--- src/rtl/gate_pkg.sv ---
`default_nettype none
// ============================================================================
// Module : gate_pkg
// Brief  : Shared types and constants for the AND-XOR gate self-test sequencer.
// Rev    : 1.0 - initial release
// ============================================================================
package gate_pkg;

  // Operand vector width: {a,b,c,d}
  localparam int VEC_W = 4;

  // Golden truth table of q = (a & b) ^ (c & d); bit i = q for {a,b,c,d} = i
  localparam logic [15:0] GATE_TRUTH_TABLE = 16'h7888;

  // Sequencer states, 2-bit encoding
  typedef enum logic [1:0] {
    ST_IDLE   = 2'd0,
    ST_SETTLE = 2'd1,
    ST_SAMPLE = 2'd2,
    ST_DONE   = 2'd3
  } state_e;

  // Priority encoder, LSB first; returns 0 when no bit is set
  function automatic logic [VEC_W-1:0] first_set_idx(input logic [15:0] v);
    logic [VEC_W-1:0] r;
    r = '0;
    for (int i = 15; i >= 0; i--) begin
      if (v[i]) r = VEC_W'(i);
    end
    return r;
  endfunction

endpackage
`default_nettype wire

--- src/rtl/gate_settle_timer.sv ---
`default_nettype none
// ============================================================================
// Module : gate_settle_timer
// Brief  : Down-counter that measures how long each operand vector is held.
//          load_i presets the count; en_i counts down to zero and stops there.
// Rev    : 1.0 - initial release
// ============================================================================
module gate_settle_timer #(
  parameter int WIDTH = 4
) (
  input  logic             clk,
  input  logic             rst,
  input  logic             load_i,
  input  logic [WIDTH-1:0] load_val_i,
  input  logic             en_i,
  output logic             expire_o
);

  logic [WIDTH-1:0] count_q;

  // Load takes priority over counting; the counter saturates at zero
  always_ff @(posedge clk) begin
    if (rst) begin
      count_q <= '0;
    end else if (load_i) begin
      count_q <= load_val_i;
    end else if (en_i && (count_q != '0)) begin
      count_q <= count_q - WIDTH'(1);
    end
  end

  assign expire_o = (count_q == '0);

endmodule
`default_nettype wire

--- src/rtl/gate_sweep_ctrl.sv ---
`default_nettype none
// ============================================================================
// Module : gate_sweep_ctrl
// Brief  : BIST controller for the AND-XOR gate. Sweeps all 16 operand
//          vectors, samples the gate output after a settle time, builds the
//          truth table and compares it against the golden table.
// Rev    : 1.0 - initial release
// ============================================================================
module gate_sweep_ctrl
  import gate_pkg::*;
#(
  parameter int unsigned  SETTLE_CYCLES = 1,
  parameter logic [15:0]  EXPECTED      = GATE_TRUTH_TABLE
) (
  input  logic             clk,
  input  logic             rst,
  input  logic             start,
  input  logic             abort,
  output logic             gate_a,
  output logic             gate_b,
  output logic             gate_c,
  output logic             gate_d,
  input  logic             gate_q,
  output logic             busy,
  output logic             done,
  output logic [15:0]      table_out,
  output logic             pass,
  output logic             fail_valid,
  output logic [VEC_W-1:0] fail_idx
);

  // The timer expires on the last SETTLE cycle, so it is preloaded with N-1
  localparam logic [VEC_W-1:0] SETTLE_LOAD = VEC_W'(SETTLE_CYCLES - 1);

  state_e           state_q;
  logic [VEC_W-1:0] idx_q;
  logic [VEC_W-1:0] gate_vec_q;
  logic             busy_q;
  logic             done_q;
  logic [15:0]      table_q;
  logic             pass_q;
  logic             fail_valid_q;
  logic [VEC_W-1:0] fail_idx_q;

  logic             w_timer_load;
  logic             w_timer_en;
  logic             w_expire;
  logic             w_last;
  logic [15:0]      w_table_next;
  logic [15:0]      w_diff;

  assign w_last = (idx_q == {VEC_W{1'b1}});

  // Table with the current sample merged in, and its mismatch mask
  always_comb begin
    w_table_next         = table_q;
    w_table_next[idx_q]  = gate_q;
    w_diff               = w_table_next ^ EXPECTED;
  end

  // Timer is reloaded whenever a new vector starts settling
  assign w_timer_load = ((state_q == ST_IDLE)   && start && !abort) ||
                        ((state_q == ST_SAMPLE) && !abort && !w_last);
  assign w_timer_en   = (state_q == ST_SETTLE);

  gate_settle_timer #(
    .WIDTH      (VEC_W)
  ) u_settle_timer (
    .clk        (clk),
    .rst        (rst),
    .load_i     (w_timer_load),
    .load_val_i (SETTLE_LOAD),
    .en_i       (w_timer_en),
    .expire_o   (w_expire)
  );

  // Sweep sequencer with registered outputs; abort returns to IDLE from any busy state
  always_ff @(posedge clk) begin
    if (rst) begin
      state_q      <= ST_IDLE;
      idx_q        <= '0;
      gate_vec_q   <= '0;
      busy_q       <= 1'b0;
      done_q       <= 1'b0;
      table_q      <= '0;
      pass_q       <= 1'b0;
      fail_valid_q <= 1'b0;
      fail_idx_q   <= '0;
    end else begin
      done_q <= 1'b0;
      case (state_q)
        ST_IDLE: begin
          if (start && !abort) begin
            state_q      <= ST_SETTLE;
            idx_q        <= '0;
            gate_vec_q   <= '0;
            busy_q       <= 1'b1;
            table_q      <= '0;
            pass_q       <= 1'b0;
            fail_valid_q <= 1'b0;
            fail_idx_q   <= '0;
          end
        end
        ST_SETTLE: begin
          if (abort) begin
            state_q      <= ST_IDLE;
            gate_vec_q   <= '0;
            busy_q       <= 1'b0;
            pass_q       <= 1'b0;
            fail_valid_q <= 1'b0;
            fail_idx_q   <= '0;
          end else if (w_expire) begin
            state_q <= ST_SAMPLE;
          end
        end
        ST_SAMPLE: begin
          if (abort) begin
            state_q      <= ST_IDLE;
            gate_vec_q   <= '0;
            busy_q       <= 1'b0;
            pass_q       <= 1'b0;
            fail_valid_q <= 1'b0;
            fail_idx_q   <= '0;
          end else begin
            table_q <= w_table_next;
            if (w_last) begin
              state_q      <= ST_DONE;
              done_q       <= 1'b1;
              pass_q       <= (w_diff == '0);
              fail_valid_q <= |w_diff;
              fail_idx_q   <= first_set_idx(w_diff);
            end else begin
              state_q    <= ST_SETTLE;
              idx_q      <= idx_q + VEC_W'(1);
              gate_vec_q <= idx_q + VEC_W'(1);
            end
          end
        end
        ST_DONE: begin
          state_q    <= ST_IDLE;
          gate_vec_q <= '0;
          busy_q     <= 1'b0;
          if (abort) begin
            pass_q       <= 1'b0;
            fail_valid_q <= 1'b0;
            fail_idx_q   <= '0;
          end
        end
        default: begin
          state_q <= ST_IDLE;
        end
      endcase
    end
  end

  assign gate_a     = gate_vec_q[3];
  assign gate_b     = gate_vec_q[2];
  assign gate_c     = gate_vec_q[1];
  assign gate_d     = gate_vec_q[0];
  assign busy       = busy_q;
  // An abort arriving during DONE cancels that cycle's completion pulse
  assign done       = done_q & ~abort;
  assign table_out  = table_q;
  assign pass       = pass_q;
  assign fail_valid = fail_valid_q;
  assign fail_idx   = fail_idx_q;

endmodule
`default_nettype wire

--- config.mk ---
export PLATFORM = asap7
export DESIGN_NAME = gate_sweep_ctrl
export DESIGN_NICKNAME = d
export VERILOG_FILES = /design/src/rtl/gate_pkg.sv /design/src/rtl/gate_settle_timer.sv /design/src/rtl/gate_sweep_ctrl.sv
export SDC_FILE = /design/constraint.sdc
export NUM_CORES = 1
export LEC_CHECK = 0
export ABC_AREA = 1
export BUFFER_PORTS_ARGS = -buffer_cell BUFx2_ASAP7_75t_R
export CORE_MARGIN = 2.5
export CORE_UTILIZATION = 55
export CORNER = TC
export CTS_CLUSTER_SIZE = 8
export DETAILED_ROUTE_END_ITERATION = 8
export HOLD_SLACK_MARGIN = 3.0
export PLACE_DENSITY_LB_ADDON = 0.25
export SYNTH_ARGS = -nofsm -noshare
export SYNTH_HDL_FRONTEND = slang
export SYNTH_SLANG_ARGS = --single-unit
--- constraint.sdc ---
# times in ps, capacitances in fF
create_clock -name clk -period 761 [get_ports clk]
set_clock_uncertainty 10 [all_clocks]
set_input_delay 114.15 -clock clk [delete_from_list [all_inputs] [get_ports clk]]
set_output_delay 114.15 -clock clk [all_outputs]
set_load 10 [all_outputs]
==> impl_metrics.py <==
metrics = {
    "outcome": {
        "outcome": "complete, no violations",
    },
    "finish": {
        "final_nets": 333,
        "drive_gt1_frac": 0.332,
        "syn2layout_area_growth_pct": 10.5,
        "num_antenna_cells": 0,
    },
    "critical_path": {
        "worstPathArrival_ps": 453,
        "r2r_start": "state_q[1]",
        "cp-start-kind": "flop",
        "rrSetupSlack_ps": 351,
        "reg2reg_depth": 7,
        "crit_path_end": "table_out[15]",
        "worst-path-stages": 7,
        "critPathMaxFanout": 19,
        "endpoint_kind": "flop",
        "cpPeakStageDelay_ps": 81,
        "path_delay_family": "simple AND/OR/NAND/NOR gates",
        "cp_cell_sequence": "INVx2 -> AND3x1 -> INVx1 -> NAND2x2 -> INVx4 -> AO32x1 -> AND2x2",
        "crit_start": "state_q[1]",
        "crit_path_top_delay_cell": "INVx1",
        "timing_worst_setup_path_type": "reg -> reg",
        "required_ps": 804,
        "critPathBufInv": 3,
        "r2r-end": "table_out[15]",
    },
    "pwr": {
        "ir_drop_uv": 643,
        "p_leak_nw": 38.8,
        "cellPowerDensity_nw_per_um2": 2650,
    },
    "floorplan": {
        "die_area_sq_um": 167,
        "die_h_um": 12.9,
        "fp.dieW_um": 12.9,
        "rows": 28,
        "start_util": 0.581,
        "core_sq_um": 59.6,
        "ios": 33,
    },
    "clock_tree": {
        "cts_hold_buffers": 0,
        "numClockSinks": 38,
        "h-tree-depth": 2,
        "post-cts-setup-buffer-count": 0,
        "clk_latency_ps": 54,
        "cts_buffer_depth": 2,
        "cts_tree": "done",
        "post_cts_resized": 0,
        "cts.clk_slew.worst_paths_ps": 36,
        "cts-root-buf": "BUFx2",
        "cts_made_buffers": 5,
    },
    "synthesis": {
        "avgSynthCellArea_sq_um": 0.116,
        "synth.most_common_cell": "INVx1",
        "synth.area.top_cells": "DFFHQNx1 32%, AND2x2 7.6%, NOR2x1 6.8%",
        "synth.distinct_cells": 32,
        "synth-async-reset-ratio": 0,
        "yosys.area.top_type": "DFFHQNx1",
        "synth_common_cells": "48 x INVx1, 38 x DFFHQNx1, 30 x AND2x2",
        "synth.ff_latch_count": 38,
        "ys.flop_type": "DFFHQNx1",
        "seq_area_frac_synth": 0.320,
        "syn_nets": 303,
        "syn_area_sq_um": 34.6,
        "yosys_warnings": 1,
        "syn_inst": 298,
        "yosys.area.top_type_share": 0.320,
    },
    "timing": {
        "tightest_slew_ps": 200,
        "slew_headroom": 0.376,
        "post-route-min-period_ps": 410,
        "setup_viol": 0,
        "rsz0062_at_grt": "no",
        "maxSlewViolCount": 0,
        "fin_ws_ps": 351,
        "fmax_mhz": 2440,
        "setup_tns_ps": 0,
        "finalHoldViolCount": 0,
        "post-route-period-util": 0.539,
    },
    "hold_path": {
        "hp-class": "reg -> reg",
        "worstHoldStart": "u_settle_timer.count_q[2]",
    },
    "global_route": {
        "grtUsagem4": 0.0228,
        "grt_start_max_net_pins": 31,
        "use_m3": 0.0963,
        "grt-busiest-layer": "M2",
        "track_usage": 0.0501,
        "grt-ovfl-total": 0,
        "grt_pass1_vias": 2236,
        "grt_pass1_wl_mm": 1.08,
        "m2_usage": 0.112,
    },
    "detailed_routing": {
        "drc_errors": 0,
        "ant_nets": 0,
        "via_per_inst": 6.35,
        "via_count": 2439,
        "drt_iter0_drc": 47,
        "routed_wl_um": 661,
        "first_pass_iters": 2,
        "wl_per_cell_um": 1.72,
    },
    "run": {
        "max_cap_viol_count": 0,
    },
    "placed_design": {
        "portBuffers": 32,
        "gp_congestion": 0.544,
        "pre_cts_slack_ps": 302,
        "place_hpwl_um": 521,
    },
}
==> worst min path at each step <==
stage / end / cells after the start / slack [ps]
final: u_settle_timer.count_q[2] / 1 / 48
after global routing: u_settle_timer.count_q[2] / 1 / 50
after CTS: u_settle_timer.count_q[2] / 1 / 48
after detailed placement: u_settle_timer.count_q[2] / 1 / 49
after global placement: u_settle_timer.count_q[2] / 1 / 49
after floorplan: u_settle_timer.count_q[2] / 1 / 47
==> flip-flops by register name, summed over array words and instances, names as in the netlist <==
name	cells
fail_idx	4
done_q	1
idx_q	4
u_settle_timer.count_q	4
fail_valid	1
busy	1
pass	1
state_q	2
table_out	16
gate_vec_q	4
==> power by group <==
| part | switching, mW | leakage, nW | total, mW | internal, mW |
|---|---|---|---|---|
| combinational | 0.00896 | 29.9 | 0.0124 | 0.00345 |
| sequential | 0.000416 | 8.32 | 0.0598 | 0.0594 |
| clock | 0.0195 | 0.554 | 0.0291 | 0.00964 |
| total | 0.0289 | 38.8 | 0.101 | 0.0725 |
==> through the flow <==
| step | area, sq um | instances | hold slack [ps] | util | total power [mW] |
|---|---|---|---|---|---|
| 2_1_floorplan | 34.6 | 298 | 47.3 | - | 0.0735 |
| 3_3_place_gp | 37.7 | 377 | 49.2 | 0.632 | 0.0749 |
| 3_5_place_dp | 37.7 | 377 | 49.4 | 0.632 | 0.0750 |
| 4_1_cts | 38.2 | 384 | 47.9 | 0.642 | 0.102 |
| 5_1_grt | 38.2 | 384 | 50.4 | 0.642 | 0.104 |
| 6_report | 38.2 | 384 | 48.0 | 0.642 | 0.101 |
==> cell type report <==
type / instances / area (sq um)
Multi-Input combinational cell: 194 / 19.9
Clock buffer: 6 / 0.481
Timing Repair Buffer: 32 / 2.33
Sequential cell: 38 / 11.1
Clock inverter: 1 / 0.0729
Tap cell: 56 / 1.63
Inverter: 57 / 2.74
Fill cell: 328 / 21.4
==> metal layers <==
metal	wire length (um)	vias to the layer above
M1	-	1006
M3	305	121
M7	0	-
M5	20	0
M2	274	1291
M4	61	21
M6	0	0
==> placed cells by master (no fill, tap or decap), types with 2 or more instances in the layout <==
| master | instances |
|---|---|
| INVx1 | 48 |
| DFFHQNx1 | 38 |
| BUFx2 | 37 |
| AND2x2 | 30 |
| NOR2x1 | 27 |
| NAND2x1 | 23 |
| AO21x1 | 20 |
| AND3x1 | 13 |
| AOI21x1 | 12 |
| OAI21x1 | 11 |
| AO22x1 | 7 |
| INVx2 | 6 |
| AND2x4 | 6 |
| OR3x1 | 6 |
| OA21x2 | 6 |
| OAI22x1 | 6 |
| NOR2x2 | 5 |
| NAND3x1 | 3 |
| AO21x2 | 3 |
| NAND2x2 | 3 |
| AO32x1 | 3 |
| INVx5 | 2 |
| OR2x2 | 2 |
| XOR2x2 | 2 |
| OA211x2 | 2 |
==> cells by family (layout without fill, tap and decap cells) <==
group | Yosys count | count (layout) | synth area share
compound gates | 70 | 70 | 0.223
simple gates | 122 | 122 | 0.342
buf+inv | 66 | 96 | 0.105
flops | 38 | 38 | 0.320
xor+xnor | 2 | 2 | 0.00927
Power figures use the tool's default switching activity.
